### src/rtl/fetch_pkg.sv
// rtl/fetch_pkg.sv - shared types, constants and PC helper for the fetch front end
package fetch_pkg;

   localparam int ILEN        = 32;
   localparam int INSTR_BYTES = 4;
   localparam int PC_W        = 32;

   localparam logic [ILEN-1:0] NOP_INSTR = 32'h0000_0013;

   typedef struct packed {
      logic [ILEN-1:0] instr;
      logic [PC_W-1:0] pc;
   } fetch_entry_t;

   // Sequential PC advance; wraps naturally at 2^PC_W.
   function automatic logic [PC_W-1:0] pc_inc(input logic [PC_W-1:0] pc);
      return pc + PC_W'(INSTR_BYTES);
   endfunction

endpackage

### src/rtl/fetch_queue.sv
// rtl/fetch_queue.sv - DEPTH-entry instruction/PC FIFO with flush
module fetch_queue
   import fetch_pkg::*;
#(
   parameter int DEPTH = 4,
   localparam int AW   = $clog2(DEPTH)
) (
   input  logic         clk,
   input  logic         reset_l,
   input  logic         i_push,
   input  fetch_entry_t i_data,
   input  logic         i_pop,
   input  logic         i_flush,
   output fetch_entry_t o_head,
   output logic         o_empty,
   output logic [AW:0]  o_count
);

   localparam logic [AW:0] PTR_ONE = (AW+1)'(1);

   fetch_entry_t r_mem [DEPTH];
   logic [AW:0]  r_wr_ptr;
   logic [AW:0]  r_rd_ptr;

   always_ff @(posedge clk or negedge reset_l) begin
      if (!reset_l) begin
         r_wr_ptr <= '0;
         r_rd_ptr <= '0;
      end else if (i_flush) begin
         r_wr_ptr <= '0;
         r_rd_ptr <= '0;
      end else begin
         if (i_push) r_wr_ptr <= r_wr_ptr + PTR_ONE;
         if (i_pop)  r_rd_ptr <= r_rd_ptr + PTR_ONE;
      end
   end

   always_ff @(posedge clk) begin
      if (i_push && !i_flush) r_mem[r_wr_ptr[AW-1:0]] <= i_data;
   end

   // Extra pointer MSB distinguishes full from empty.
   assign o_head  = r_mem[r_rd_ptr[AW-1:0]];
   assign o_count = r_wr_ptr - r_rd_ptr;
   assign o_empty = (r_wr_ptr == r_rd_ptr);

endmodule

### src/rtl/fetch_unit.sv
// rtl/fetch_unit.sv - PC owner, credit-limited imem requester and redirect/drop logic
module fetch_unit
   import fetch_pkg::*;
#(
   parameter int               XLEN         = 32,
   parameter logic [XLEN-1:0]  RESET_VECTOR = 32'h0000_0000,
   parameter int               DEPTH        = 4
) (
   input  logic             clk,
   input  logic             reset_l,
   output logic             imem_req_valid,
   input  logic             imem_req_ready,
   output logic [XLEN-1:0]  imem_req_addr,
   input  logic             imem_rsp_valid,
   input  logic [31:0]      imem_rsp_data,
   input  logic             redirect_valid,
   input  logic [XLEN-1:0]  redirect_pc,
   output logic             out_valid,
   input  logic             out_ready,
   output logic [31:0]      out_instr,
   output logic [XLEN-1:0]  out_pc,
   output logic [XLEN-1:0]  out_pc_plus4
);

   localparam int          AW      = $clog2(DEPTH);
   localparam logic [AW:0] CNT_ONE = (AW+1)'(1);

   logic [XLEN-1:0] r_fetch_pc;
   logic [XLEN-1:0] r_rsp_pc;
   logic [AW:0]     r_outstanding;
   logic [AW:0]     r_drop_cnt;
   logic            r_req_valid;
   fetch_entry_t    r_hold;

   logic            w_req_hs;
   logic            w_push;
   logic            w_pop;
   logic            w_drop;
   logic            w_empty;
   logic [AW:0]     w_count;
   logic [AW:0]     w_out_nxt;
   logic [AW:0]     w_occ_nxt;
   logic            w_credit;
   logic [XLEN-1:0] w_redirect_pc;
   fetch_entry_t    w_head;
   fetch_entry_t    w_push_data;

   assign w_redirect_pc = redirect_pc & ~XLEN'(3);
   assign w_req_hs      = r_req_valid & imem_req_ready;
   assign w_drop        = imem_rsp_valid & (r_drop_cnt != '0);
   assign w_push        = imem_rsp_valid & (r_drop_cnt == '0) & ~redirect_valid;
   assign w_pop         = ~w_empty & out_ready;
   assign w_push_data   = '{instr: imem_rsp_data, pc: r_rsp_pc};

   always_comb begin
      w_out_nxt = r_outstanding;
      if (w_req_hs && !imem_rsp_valid)      w_out_nxt = r_outstanding + CNT_ONE;
      else if (!w_req_hs && imem_rsp_valid) w_out_nxt = r_outstanding - CNT_ONE;

      w_occ_nxt = w_count;
      if (redirect_valid)          w_occ_nxt = '0;
      else if (w_push && !w_pop)   w_occ_nxt = w_count + CNT_ONE;
      else if (!w_push && w_pop)   w_occ_nxt = w_count - CNT_ONE;
   end

   // Request valid is registered from next-state credit so it never sees redirect combinationally.
   assign w_credit = ({1'b0, w_out_nxt} + {1'b0, w_occ_nxt}) < (AW+2)'(DEPTH);

   always_ff @(posedge clk or negedge reset_l) begin
      if (!reset_l) begin
         r_fetch_pc    <= RESET_VECTOR;
         r_rsp_pc      <= RESET_VECTOR;
         r_outstanding <= '0;
         r_drop_cnt    <= '0;
         r_req_valid   <= 1'b0;
         r_hold        <= '{instr: '0, pc: RESET_VECTOR};
      end else begin
         r_outstanding <= w_out_nxt;
         r_req_valid   <= w_credit;
         if (!w_empty) r_hold <= w_head;
         if (redirect_valid) begin
            r_fetch_pc <= w_redirect_pc;
            r_rsp_pc   <= w_redirect_pc;
            r_drop_cnt <= w_out_nxt;
         end else begin
            if (w_req_hs) r_fetch_pc <= pc_inc(r_fetch_pc);
            if (w_push)   r_rsp_pc   <= pc_inc(r_rsp_pc);
            if (w_drop)   r_drop_cnt <= r_drop_cnt - CNT_ONE;
         end
      end
   end

   fetch_queue #(.DEPTH(DEPTH)) u_queue (
      .clk     (clk),
      .reset_l (reset_l),
      .i_push  (w_push),
      .i_data  (w_push_data),
      .i_pop   (w_pop),
      .i_flush (redirect_valid),
      .o_head  (w_head),
      .o_empty (w_empty),
      .o_count (w_count)
   );

   assign imem_req_valid = r_req_valid;
   assign imem_req_addr  = r_fetch_pc;
   assign out_valid      = ~w_empty;
   assign out_instr      = w_empty ? r_hold.instr : w_head.instr;
   assign out_pc         = w_empty ? r_hold.pc    : w_head.pc;
   assign out_pc_plus4   = pc_inc(out_pc);

endmodule

### config.mk
export PLATFORM = ihp-sg13g2
export DESIGN_NAME = fetch_unit
export DESIGN_NICKNAME = d
export VERILOG_FILES = /design/src/rtl/fetch_pkg.sv /design/src/rtl/fetch_queue.sv /design/src/rtl/fetch_unit.sv
export SDC_FILE = /design/constraint.sdc
export NUM_CORES = 1
export LEC_CHECK = 0
export BUFFER_PORTS_ARGS = -buffer_cell sg13g2_buf_2
export CORE_MARGIN = 20
export CORE_UTILIZATION = 61
export DETAILED_ROUTE_END_ITERATION = 10
export PLACE_DENSITY_LB_ADDON = 0.12
export SYNTH_ARGS = -nofsm -noshare
export SYNTH_HDL_FRONTEND = slang
export SYNTH_SLANG_ARGS = --single-unit
### constraint.sdc
create_clock -name clk -period 5.1 [get_ports clk]
set_input_delay 1.02 -clock clk [delete_from_list [all_inputs] [get_ports clk]]
set_output_delay 1.02 -clock clk [all_outputs]
set_load 0.01 [all_outputs]
## Word-level counts from Yosys, hierarchy flattened

Memories as Yosys holds them, arrays and structs flattened.
Cells that the tools add are included.

- Mux-type cells: 19
- Shift operators: 0
- $add $sub $neg: 12
- Equality and inequality tests: 1
- Bitwise operators: 7
- Order comparisons: 1
- $mul: 0
- Reduce and logical (&&, ||, !) cells: 16
- Divide/modulo/power cells: 0

Operator list:

| kind | number |
|---|---|
| 32-bit 2-to-1 mux | 6 |
| 32-bit by 3-bit adder with 32-bit output, second input constant | 3 |
| 3-bit 2-to-1 mux | 11 |
| 3-bit by 1-bit adder with 3-bit output, second input constant | 4 |
| 3-bit by 1-bit subtractor with 3-bit output, second input constant | 3 |
| 2-bit nonzero test | 4 |
| 1-bit bitwise AND | 5 |
| 1-bit logical AND | 5 |
| 1-bit logical NOT | 5 |
| 3-bit by 3-bit adder with 4-bit output | 1 |
| 4-bit by 3-bit less-than comparator with 1-bit output, second input constant | 1 |
| 3-bit equality test | 1 |
| 3-bit logical NOT | 1 |
| 3-bit nonzero test | 1 |
| 3-bit subtractor | 1 |
| 1-bit 2-to-1 mux | 2 |
| 1-bit inverter | 2 |

- Output and inout port bits: 130
- Bits in registers: 141
- Bits in writable memories: 256
- ROM bits: 0
- Memories kept: 1
- Bits in latches: 0

Memory list:

| name | depth | width | rd ports | clocked after Yosys merged registers in | wr ports | RTL line | source |
|---|---|---|---|---|---|---|---|
| u_queue.r_mem | 4 | 64 | 1 | 0 | 1 | fetch_queue.sv:21 | `fetch_entry_t r_mem [DEPTH];` |

## Depth between registers and ports, before layout

Gate-level depths: netlist of run 1.

- Depth after elaboration: 10
- Depth in mapped cells: 12
- Gate-level depth less buffers: 8

## Modules after synthesis

Synthesis of run 1 repeated with hierarchy kept, for this count alone.

- Cell total of the unflattened synthesis: 1279
- Area total of the unflattened synthesis: 33366.7 µm²

By module, submodules not included:

| module | sequential area each (µm²) | instances | cells an instance | area each (µm²) |
|---|---|---|---|---|
| fetch_queue | 12835.1 | 1 | 664 | 21261.1 |
| fetch_unit | 6417.5 | 1 | 615 | 12105.6 |

## Worst setup path before layout of run 1

No wires, ideal clock.

- Path type: register to output
- From: register u_queue.r_rd_ptr[0]
- To: output out_instr[10]
- Cell stages (with the launch flop): 9
- Path buffers: 6
- Arrival: 1.733 ns
- Slack: 2.347 ns
- Cell sequence: dfrbpq_1 buf_8 buf_8 buf_4 buf_4 buf_2 buf_1 mux4_1 mux2_1

- Word-level cells in the longest chain between the ends: 2
- Elaborated cells between the ends (all ways): 3

Ends and longest elaborated chain:

| what | RTL line | source |
|---|---|---|
| start, declared | fetch_queue.sv:23 | `logic [AW:0] r_rd_ptr;` |
| start signal, assigned | fetch_queue.sv:34 | `if (i_pop) r_rd_ptr <= r_rd_ptr + PTR_ONE;` |
| memory 4 x 64 bit or 3-bit equality test (tied branches) | - |  |
| 32-bit 2-to-1 mux (*) | fetch_unit.sv:108 | `assign out_instr = w_empty ? r_hold.instr : w_head.instr;` |
| end, declared | fetch_unit.sv:20 | `output logic [31:0] out_instr,` |

Every way passes the cells marked *; elsewhere a longest branch is shown, timed or not.

## Worst setup path in the final report of run 1

- From: register u_queue.r_rd_ptr[0]
- To: output out_pc_plus4[31]

- Word-level cells in the longest chain between the ends: 3
- Elaborated cells between the ends (all ways): 4

Ends and longest elaborated chain:

| what | RTL line | source |
|---|---|---|
| memory 4 x 64 bit or 3-bit equality test (tied branches) | - |  |
| 32-bit 2-to-1 mux (*) | fetch_unit.sv:109 | `assign out_pc = w_empty ? r_hold.pc : w_head.pc;` |
| 32-bit by 3-bit adder with 32-bit output (*) | fetch_pkg.sv:17 | `return pc + PC_W'(INSTR_BYTES);` |
| end, declared | fetch_unit.sv:22 | `output logic [XLEN-1:0] out_pc_plus4` |

Marked as above.

==> flow_summary.rst, run 1 <==
.. list-table::
   :header-rows: 1

   * - Metric
     - Value
   * - Critical Path End
     - out_pc_plus4[31]
   * - Critical R2R Launch
     - r_drop_cnt[0]
   * - Fraction of layout instances using a drive strength above 1
     - approximately 15%
   * - Unrepaired setup endpoints after global routing
     - no
   * - Flop-to-flop setup slack
     - roughly 2.5 ns
   * - Amount of wire on Metal4 after detailed routing
     - between 400 and 500 um
   * - Worst EP required
     - around 4.1 ns
   * - TritonCTS clock tree
     - done
   * - Number of resized instances in the post-cts repair step
     - 0
   * - Highest metal layer with signal wires
     - Metal5
   * - FF+latch count, synth
     - around 380
   * - Final core utilization
     - between 70 and 80%
   * - Final HPWL DP
     - roughly 43 mm
   * - Post-detailed-route count of antenna-violating nets
     - 0
   * - Number of top-level design ports
     - 200
   * - Tapcells inserted
     - 0
   * - Placer's final routability congestion estimate
     - between 0.5 and 0.6
   * - Final TNS setup
     - 0 ns
   * - Setup skew after layout
     - between 0.009 and 0.01 ns
   * - Max FO, Critical Path
     - 8
   * - Die area
     - ~73000 um2
   * - Antenna violations before repair
     - 0
   * - Number of rows in the core area
     - 60
   * - Most prevalent standard cell on the critical path
     - sg13g2_buf_1
   * - Worst VDD drop
     - ~2600 uV
   * - Setup CP Type
     - flip-flop to primary output
   * - Cell total after placement
     - 1744
   * - Largest net degree at the start of global routing
     - 9
   * - Pins over their fanout limit
     - 0
   * - Total clock buffers created by CTS
     - 57
   * - WHS
     - 0.2899 ns
   * - Via count of the first global-routing pass
     - 12020
   * - Post-route clock period utilization
     - just over 80%
   * - Number of buffer and inverter stages on the critical path
     - 4
   * - Slew at the pin with the worst max-slew slack
     - roughly 0.87 ns
   * - Area of the core
     - roughly 52000 um2
   * - Critical Path End Type
     - primary output
   * - Run status
     - complete, no violations
   * - Worst flop-to-flop path endpoint
     - u_queue.r_mem[1][38]
   * - Worst max-slew margin expressed relative to the limit
     - between 60 and 70%
   * - Global route overflow
     - 0
   * - Proportion of synthesized chip area in sequential cells
     - between 50% and 60%
   * - Sequential share of power
     - approximately half
   * - Delay of the slowest cell on the worst path
     - about 0.47 ns
   * - Dominant synthesized flop cell
     - sg13g2_dfrbpq_1
   * - Number of hold-repair buffers added at the cts stage
     - 0
   * - Lkg Pwr
     - around 1200 nW
   * - Power after layout
     - 0.01093 W
   * - Most used standard cells in the synthesized netlist
     - 384 x sg13g2_dfrbpq_1, 337 x sg13g2_mux2_1, 90 x sg13g2_buf_1, 62 x sg13g2_mux4_1, 46 x sg13g2_xnor2_1
   * - Worst EP arrival
     - around 3.2 ns
   * - Wire length of the first global-routing pass
     - 86.77 mm
   * - Top cell type by total area after synthesis
     - sg13g2_dfrbpq_1
   * - Syn avg cell area
     - ~25 um2
   * - Number of slew-limit violations in the final report
     - 0
   * - Die width
     - between 200 and 300 um
   * - Wl on Metal2
     - ~32 mm
   * - Internal cell power
     - 0.008444 W
   * - Nature of the critical path startpoint
     - flip-flop
   * - Number of different library cells in the post-synthesis netlist
     - 36
   * - Cell-by-cell listing of the critical path
     - buf_1 > buf_1 > buf_1 > mux4_1 > mux2_2 > and4_1 > nand4_1 > or4_1 > xnor2_1 > buf_2
   * - Source-to-sink clock delay at the later pin of the worst-skew pair
     - ~0.32 ns
   * - Total iterations of the first detailed-routing run
     - 4
   * - Remaining design rule violation count
     - 0
   * - Warnings, synthesis
     - 1
   * - Fill cell count
     - roughly 2100
   * - Total Nets Final
     - roughly 1900
   * - I/O Buffers
     - between 150 and 200
   * - Final hold violation count
     - 0
   * - Number of H-tree levels
     - 3
   * - Clock sink total
     - between 300 and 400
   * - Worst reg2reg path depth
     - 7
   * - Total routed wirelength
     - roughly 57 mm
   * - Clock root cell
     - sg13g2_buf_8
   * - Top cells by area, synth
     - sg13g2_dfrbpq_1 58%, sg13g2_mux2_1 19%, sg13g2_mux4_1 7.3%
   * - Clk pwr share
     - about a fifth
   * - Switching power total
     - roughly 0.0025 W
   * - Aggregate global-route resource usage
     - ~10%
   * - Launching instance or port of the critical path
     - u_queue.r_rd_ptr[0]
   * - Area Overhead vs Synth
     - 17.88%
   * - Buffers inserted during post-CTS setup optimization
     - 0
   * - Wire per inst
     - between 30 and 40 um
   * - Via/cell ratio
     - about 6
   * - Family of cells with the greatest summed delay on the critical path
     - buffers and inverters
   * - Leading cell type by number of instances after synthesis
     - sg13g2_dfrbpq_1
   * - Worst-case clock buffer depth
     - 3
   * - Drt first-iter violations
     - between 400 and 500
   * - Vertical die dimension
     - ~270 um
   * - Total via count after detailed routing
     - around 11000
   * - Max-cap viol count
     - 0
   * - Post-synth design cell area
     - roughly 32000 um2
   * - Clock-pin slew on the worst setup and hold paths
     - approximately 0.03 ns
   * - Metal3 WL post-DR
     - roughly 25 mm
   * - Starting utilization of the core area
     - roughly 62%
   * - Final-report setup violation count
     - 0
   * - Number of cells on the worst hold path
     - 2
   * - Type of the tightest min-delay check
     - flip-flop to flip-flop
   * - Number of standard cells in the layout, taps in and fillers out
     - 1801
   * - Critical path depth
     - 10
   * - Peak Freq
     - 0.2388 GHz
   * - Switching Fraction
     - 22.73%
   * - Logic pwr share
     - between 20% and 30%
   * - Fraction of synthesized cell area taken by the top area cell type
     - between 50% and 60%
   * - Count of mapped cells out of synthesis
     - 1298
   * - Final period demand of the worst path
     - around 4.2 ns
   * - Power Dens Cells
     - 285.4 nW/um2
   * - Antenna diodes
     - 0
   * - Standard cell with the maximum stage delay on the critical path
     - sg13g2_nand4_1
[flip-flops by register name (all words and copies together), names as in the netlist]
register,cells
r_rsp_pc,30
u_queue.r_rd_ptr,3
imem_req_valid,1
imem_req_addr,30
r_hold,63
u_queue.r_wr_ptr,3
r_outstanding,3
u_queue.r_mem,248
r_drop_cnt,3
[worst min path at each step]
stage	start	to
4_1_cts	u_queue.r_mem[2][10]	u_queue.r_mem[2][10]
6_report	u_queue.r_mem[2][10]	u_queue.r_mem[2][10]
3_3_place_gp	u_queue.r_mem[2][10]	u_queue.r_mem[2][10]
3_5_place_dp	u_queue.r_mem[2][10]	u_queue.r_mem[2][10]
2_1_floorplan	u_queue.r_mem[2][10]	u_queue.r_mem[2][10]
5_1_grt	u_queue.r_mem[3][28]	u_queue.r_mem[3][28]
[per-layer routing]
| layer | GRT usage [%] | up-vias |
|---|---|---|
| Metal5 | 0 | - |
| Metal1 | - | 5763 |
| Metal4 | 0 | 3 |
| Metal3 | 15.74 | 92 |
| Metal2 | 25.33 | 5086 |
[power groups by stage]
stage	logic (W)	registers (W)	clock network, W
4_1_cts	0.00308	0.00558	0.00233
3_3_place_gp	0.00301	0.00558	0
5_1_grt	0.00329	0.00564	0.00243
2_1_floorplan	0.00213	0.00549	0
6_report	0.00304	0.00558	0.00231
3_5_place_dp	0.00306	0.00561	0
[kinds of logic after synthesis]
| kind of cell | count (synthesis) | synth area share [%] |
|---|---|---|
| simple gates | 215 | 6.099 |
| compound gates | 66 | 2.033 |
| xor+xnor | 86 | 3.843 |
| flops | 384 | 57.91 |
| buf+inv | 138 | 3.491 |
| mux | 407 | 26.58 |
| other cells | 2 | 0.04468 |
[stage by stage]
step | setup WS, ns | cell area (um2)
2_1_floorplan | 2.347 | 34290
3_3_place_gp | 1.263 | 35910
3_5_place_dp | 1.238 | 35910
4_1_cts | 0.8575 | 38300
5_1_grt | 0.6784 | 38300
6_report | 0.9129 | 38300
[worst register-to-register path, stage by stage, from the launching register on]
cell and delay (ns):
sg13g2_dfrbpq_1 0.17, sg13g2_nand2b_1 0.21, sg13g2_nor2_1 0.32, sg13g2_nand2_1 0.16
sg13g2_nor3_1 0.69, sg13g2_buf_1 0.37, sg13g2_buf_1 0.30, sg13g2_mux2_1 0.22
[final cells by class]
class / instances / area [um2] / area share, %
flip-flops and latches: 384 / 18810 / 49.12
tie cells: 250 / 1814 / 4.738
inverters: 25 / 141.5 / 0.3695
repair buffers: 311 / 2613 / 6.822
multi-input cells: 774 / 12530 / 32.71
clock buffers: 57 / 2390 / 6.240
[layout by cell type, fill, tap and decap left out, drive strengths merged, types with 3 or more instances in the layout]
cell and count:
mux4 62, mux2 345, tiehi 248, a21o 9, nand2 40, nor3 16
nor2b 5, inv 25, xor2 40, o21ai 20, buf 368, nor4 5
xnor2 46, and2 23, dfrbpq 384, nand3 40, a221oi 5, nand2b 13
nor2 34, or2 3, nand4 20, and4 12, a21oi 31
(Power assumes the default switching activity.)
==> run 2, diff against run 1 <==
--- a/config.mk
+++ b/config.mk
@@ -5,9 +5,10 @@
 export SDC_FILE = /design/constraint.sdc
 export NUM_CORES = 1
 export LEC_CHECK = 0
+export ABC_AREA = 1
 export BUFFER_PORTS_ARGS = -buffer_cell sg13g2_buf_2
 export CORE_MARGIN = 20
-export CORE_UTILIZATION = 61
+export CORE_UTILIZATION = 53
 export DETAILED_ROUTE_END_ITERATION = 10
 export PLACE_DENSITY_LB_ADDON = 0.12
 export SYNTH_ARGS = -nofsm -noshare
==> constraint.sdc (replaced) <==
create_clock -name clk -period 3.59 [get_ports clk]
set_input_delay 0.718 -clock clk [delete_from_list [all_inputs] [get_ports clk]]
set_output_delay 0.718 -clock clk [all_outputs]
set_load 0.01 [all_outputs]
==> run 2 against run 1 <==
The flow now finishes with violations (setup timing). Flip-flop and latch count stayed put. Via count up 38%. Core utilization shrank 6.9 points. Power rose by 24%. Register-to-register slack got worse by 2.4 ns. First-iteration DRC count grew 66%. Worst setup slack worse by 1.1 ns. Non-clock buffer count up 181. Critical path type unchanged.
==> flow_summary.rst, run 2 <==
.. list-table::
   :header-rows: 1

   * - Metric
     - Value
   * - Run status
     - complete, but fails checks (was complete, no violations)
   * - Failing checks
     - setup timing
   * - Flip-flop count of the largest register, all copies and words added
     - 248 (unchanged)
   * - Worst-case clock buffer depth
     - 3 (unchanged)
   * - Lkg Pwr
     - 1477 nW (was 1150 nW)
   * - Placer's final routability congestion estimate
     - 0.5233 (was 0.5353)
   * - Nature of the critical path startpoint
     - flip-flop (unchanged)
   * - Area of the core
     - 59690 um2 (was 52250 um2)
   * - Final TNS setup
     - -0.9701 ns (was 0 ns)
   * - Wire length of the first global-routing pass
     - 102.8 mm (was 86.77 mm)
   * - Number of slew-limit violations in the final report
     - 0 (unchanged)
   * - Unrepaired setup endpoints after global routing
     - yes (was no)
   * - Largest net degree at the start of global routing
     - 9 (unchanged)
   * - Most used standard cells in the synthesized netlist
     - 384 x sg13g2_dfrbpq_1, 285 x sg13g2_o21ai_1, 277 x sg13g2_nand2_1, 168 x sg13g2_a21oi_1, 147 x sg13g2_inv_1 (was 384 x sg13g2_dfrbpq_1, 337 x sg13g2_mux2_1, 90 x sg13g2_buf_1, 62 x sg13g2_mux4_1, 46 x sg13g2_xnor2_1)
   * - Final period demand of the worst path
     - roughly 3.8 ns
   * - Antenna diodes
     - 0 (unchanged)
   * - Tapcells inserted
     - 0 (unchanged)
   * - TritonCTS clock tree
     - done (unchanged)
   * - Worst VDD drop
     - 6597 uV (was 2650 uV)
   * - Source-to-sink clock delay at the later pin of the worst-skew pair
     - 0.33 ns (was 0.32 ns)
   * - Total Nets Final
     - 2678 (was 1873)
   * - Minimum setup slack in the final design
     - -0.1804 ns (was 0.9129 ns)
   * - Fraction of synthesized cell area taken by the top area cell type
     - 58.13% (was 57.91%)
   * - Peak Freq
     - 0.2652 GHz
   * - Drt first-iter violations
     - 673 (was 406)
   * - Total routed wirelength
     - 65.86 mm (was 56.72 mm)
   * - Clock sink total
     - 384 (unchanged)
   * - Critical Path End Type
     - primary output (unchanged)
   * - Pins over their fanout limit
     - 0 (unchanged)
   * - Power after layout
     - 0.01360 W (was 0.01093 W)
   * - Syn avg cell area
     - 16.68 um2 (was 25.03 um2)
   * - Proportion of synthesized chip area in sequential cells
     - 58.13% (was 57.91%)
   * - Starting utilization of the core area
     - 54.23% (was 62.17%)
   * - Warnings, synthesis
     - 1 (unchanged)
   * - Total clock buffers created by CTS
     - 57 (unchanged)
   * - Standard cell with the maximum stage delay on the critical path
     - sg13g2_dfrbpq_2 (was sg13g2_nand4_1)
   * - Worst EP required
     - 2.87 ns (was 4.08 ns)
   * - Aggregate global-route resource usage
     - 10.35% (was 10.01%)
   * - Final HPWL DP
     - 49.82 mm (was 43.25 mm)
   * - Slew at the pin with the worst max-slew slack
     - 0.4910 ns (was 0.8723 ns)
   * - Top cell type by total area after synthesis
     - sg13g2_dfrbpq_1 (unchanged)
   * - Worst reg2reg path depth
     - 45 (was 7)
   * - Worst EP arrival
     - 3.05 ns (was 3.17 ns)
   * - Leading cell types in the layout, fill and taps excluded
     - 380 x sg13g2_dfrbpq_1, 285 x sg13g2_o21ai_1, 268 x sg13g2_buf_1 (was 384 x sg13g2_dfrbpq_1, 337 x sg13g2_mux2_1, 248 x sg13g2_tiehi)
   * - Total iterations of the first detailed-routing run
     - 4 (unchanged)
   * - Most common cell after layout, fill and taps aside
     - sg13g2_dfrbpq_1 (unchanged)
   * - Number of H-tree levels
     - 3 (unchanged)
   * - Post-route clock period utilization
     - 105.0%
   * - Vertical die dimension
     - 287.1 um (was 270.8 um)
   * - Via count of the first global-routing pass
     - 15765 (was 12020)
   * - Total via count after detailed routing
     - 15056 (was 10944)
   * - Count of mapped cells out of synthesis
     - 1940 (was 1298)
   * - Number of different library cells in the post-synthesis netlist
     - 32 (was 36)
   * - Leading cell type by number of instances after synthesis
     - sg13g2_dfrbpq_1 (unchanged)
   * - Dominant synthesized flop cell
     - sg13g2_dfrbpq_1 (unchanged)
   * - Die area
     - 82440 um2 (was 73320 um2)
   * - Number of top-level design ports
     - 200 (unchanged)
   * - Top cells by area, synth
     - sg13g2_dfrbpq_1 58%, sg13g2_o21ai_1 8.0%, sg13g2_nand2_1 6.2% (was sg13g2_dfrbpq_1 58%, sg13g2_mux2_1 19%, sg13g2_mux4_1 7.3%)
   * - Clock root cell
     - sg13g2_buf_8 (unchanged)
   * - Die width
     - 287.1 um (was 270.8 um)
   * - Max FO, Critical Path
     - 6 (was 8)
   * - Max-cap viol count
     - 0 (unchanged)
   * - Via/cell ratio
     - 5.777 (was 6.077)
   * - Type of the tightest min-delay check
     - flip-flop to flip-flop (unchanged)
   * - Clock-pin slew on the worst setup and hold paths
     - 0.03 ns (about the same)
   * - Power Dens Cells
     - 343.2 nW/um2 (was 285.4 nW/um2)
   * - Worst max-slew margin expressed relative to the limit
     - 80.42% (was 65.21%)
   * - Number of hold-repair buffers added at the cts stage
     - 0 (unchanged)
   * - Setup CP Type
     - flip-flop to primary output (unchanged)
   * - Hold Path Sink
     - u_queue.r_mem[0][55] (was u_queue.r_mem[2][10])
   * - Wire per inst
     - 25.27 um (was 31.49 um)
   * - Final hold violation count
     - 0 (unchanged)
   * - Flop-to-flop setup slack
     - 0.17 ns (was 2.53 ns)
   * - Fraction of layout instances using a drive strength above 1
     - 12.89% (was 14.77%)
   * - FF+latch count, synth
     - 384 (unchanged)
   * - Post-synth design cell area
     - 32370 um2 (was 32490 um2)
   * - Dpl ws
     - -0.1705 ns (was 1.238 ns)
   * - Number of standard cells in the layout, taps in and fillers out
     - 2606 (was 1801)
   * - Global route overflow
     - 0 (unchanged)
   * - Worst flop-to-flop path endpoint
     - imem_req_valid (was u_queue.r_mem[1][38])
   * - Delay of the slowest cell on the worst path
     - 0.19 ns (was 0.47 ns)
   * - Area Overhead vs Synth
     - 22.45% (was 17.88%)
   * - Final-report setup violation count
     - 9 (was 0)
   * - Family of cells with the greatest summed delay on the critical path
     - simple AND/OR/NAND/NOR gates (was buffers and inverters)
   * - I/O Buffers
     - 195 (unchanged)
   * - Cell total after placement
     - 2477 (was 1744)
   * - Setup skew after layout
     - 0.01496 ns (was 0.009543 ns)
   * - Post-detailed-route count of antenna-violating nets
     - 0 (unchanged)
   * - Startpoint of the lowest-slack hold path
     - u_queue.r_mem[0][55] (was u_queue.r_mem[2][10])
   * - Final core utilization
     - 66.40% (was 73.29%)
   * - Most prevalent standard cell on the critical path
     - sg13g2_nor3_2 (was sg13g2_buf_1)
   * - Number of cells on the worst hold path
     - 2 (unchanged)
   * - Remaining design rule violation count
     - 0 (unchanged)
   * - Number of buffer and inverter stages on the critical path
     - 9 (was 4)
   * - Number of rows in the core area
     - 64 (was 60)
   * - Antenna violations before repair
     - 0 (unchanged)
   * - Critical R2R Launch
     - u_queue.r_rd_ptr[0] (was r_drop_cnt[0])
==> run 2: through the flow <==
step | area [um2] | hold WS (ns)
2_1_floorplan | 34170 | 0.2657
6_report | 39630 | 0.2849
3_5_place_dp | 36510 | 0.2784
4_1_cts | 39560 | 0.2871
3_3_place_gp | 36510 | 0.2751
5_1_grt | 39630 | 0.2951
==> run 2: layout make-up <==
cell class / count / area, um2
multi-input cells: 1275 / 11730
fillers: 2982 / 20050
clock buffers: 57 / 2390
tie cells: 250 / 1814
repair buffers: 492 / 4059
inverters: 148 / 818.3
flip-flops and latches: 384 / 18820
==> run 2: timing repair <==
action                                  4_1_cts  5_1_grt
pin swaps                                    13       13
resized for setup                            24       29
endpoints found under the setup margin       11       22
setup buffers                                79       13
==> run 2: metal layers <==
metal | track usage (%) | wire, um
Metal2 | 24.31 | 33820
Metal3 | 17.59 | 30690
Metal4 | 0.1365 | 1357
Metal5 | 0 | 0
==> run 2: report_power, final <==
part / total [W] / internal (W) / switching (W)
Clock: 0.00331 / 0.00212 / 0.00119
Combinational: 0.00293 / 0.00122 / 0.00171
Sequential: 0.00736 / 0.00708 / 0.000280
Total: 0.0136 / 0.0104 / 0.00318
==> run 2: cells by family after synthesis <==
family / Yosys count / share of synthesized area (%)
and+or+nand+nor: 619 / 15.39
AOI/OAI and AO/OA: 600 / 18.10
DFF: 384 / 58.13
buffers and inverters: 279 / 5.814
xor gates and xnor gates: 55 / 2.467
other: 2 / 0.04485
muxes: 1 / 0.05606
==> run 2: worst max path at each step <==
stage                        startpoint          endpoint  slack (ns)  cells after the start
floorplan           u_queue.r_rd_ptr[0]  out_pc_plus4[31]        0.11                     21
finish              u_queue.r_rd_ptr[0]  out_pc_plus4[28]       -0.18                     26
CTS                 u_queue.r_rd_ptr[0]  out_pc_plus4[28]       -0.12                     21
global route        u_queue.r_rd_ptr[0]  out_pc_plus4[28]       -0.43                     24
global placement    u_queue.r_rd_ptr[0]  out_pc_plus4[31]        0.01                     19
detailed placement  u_queue.r_rd_ptr[0]  out_pc_plus4[31]       -0.17                     19
==> run 2: tightest hold or removal path, cell delays in order (launching register included) <==
cell,delay (ns)
sg13g2_dfrbpq_1,0.17
sg13g2_nand2_1,0.04
sg13g2_o21ai_1,0.04
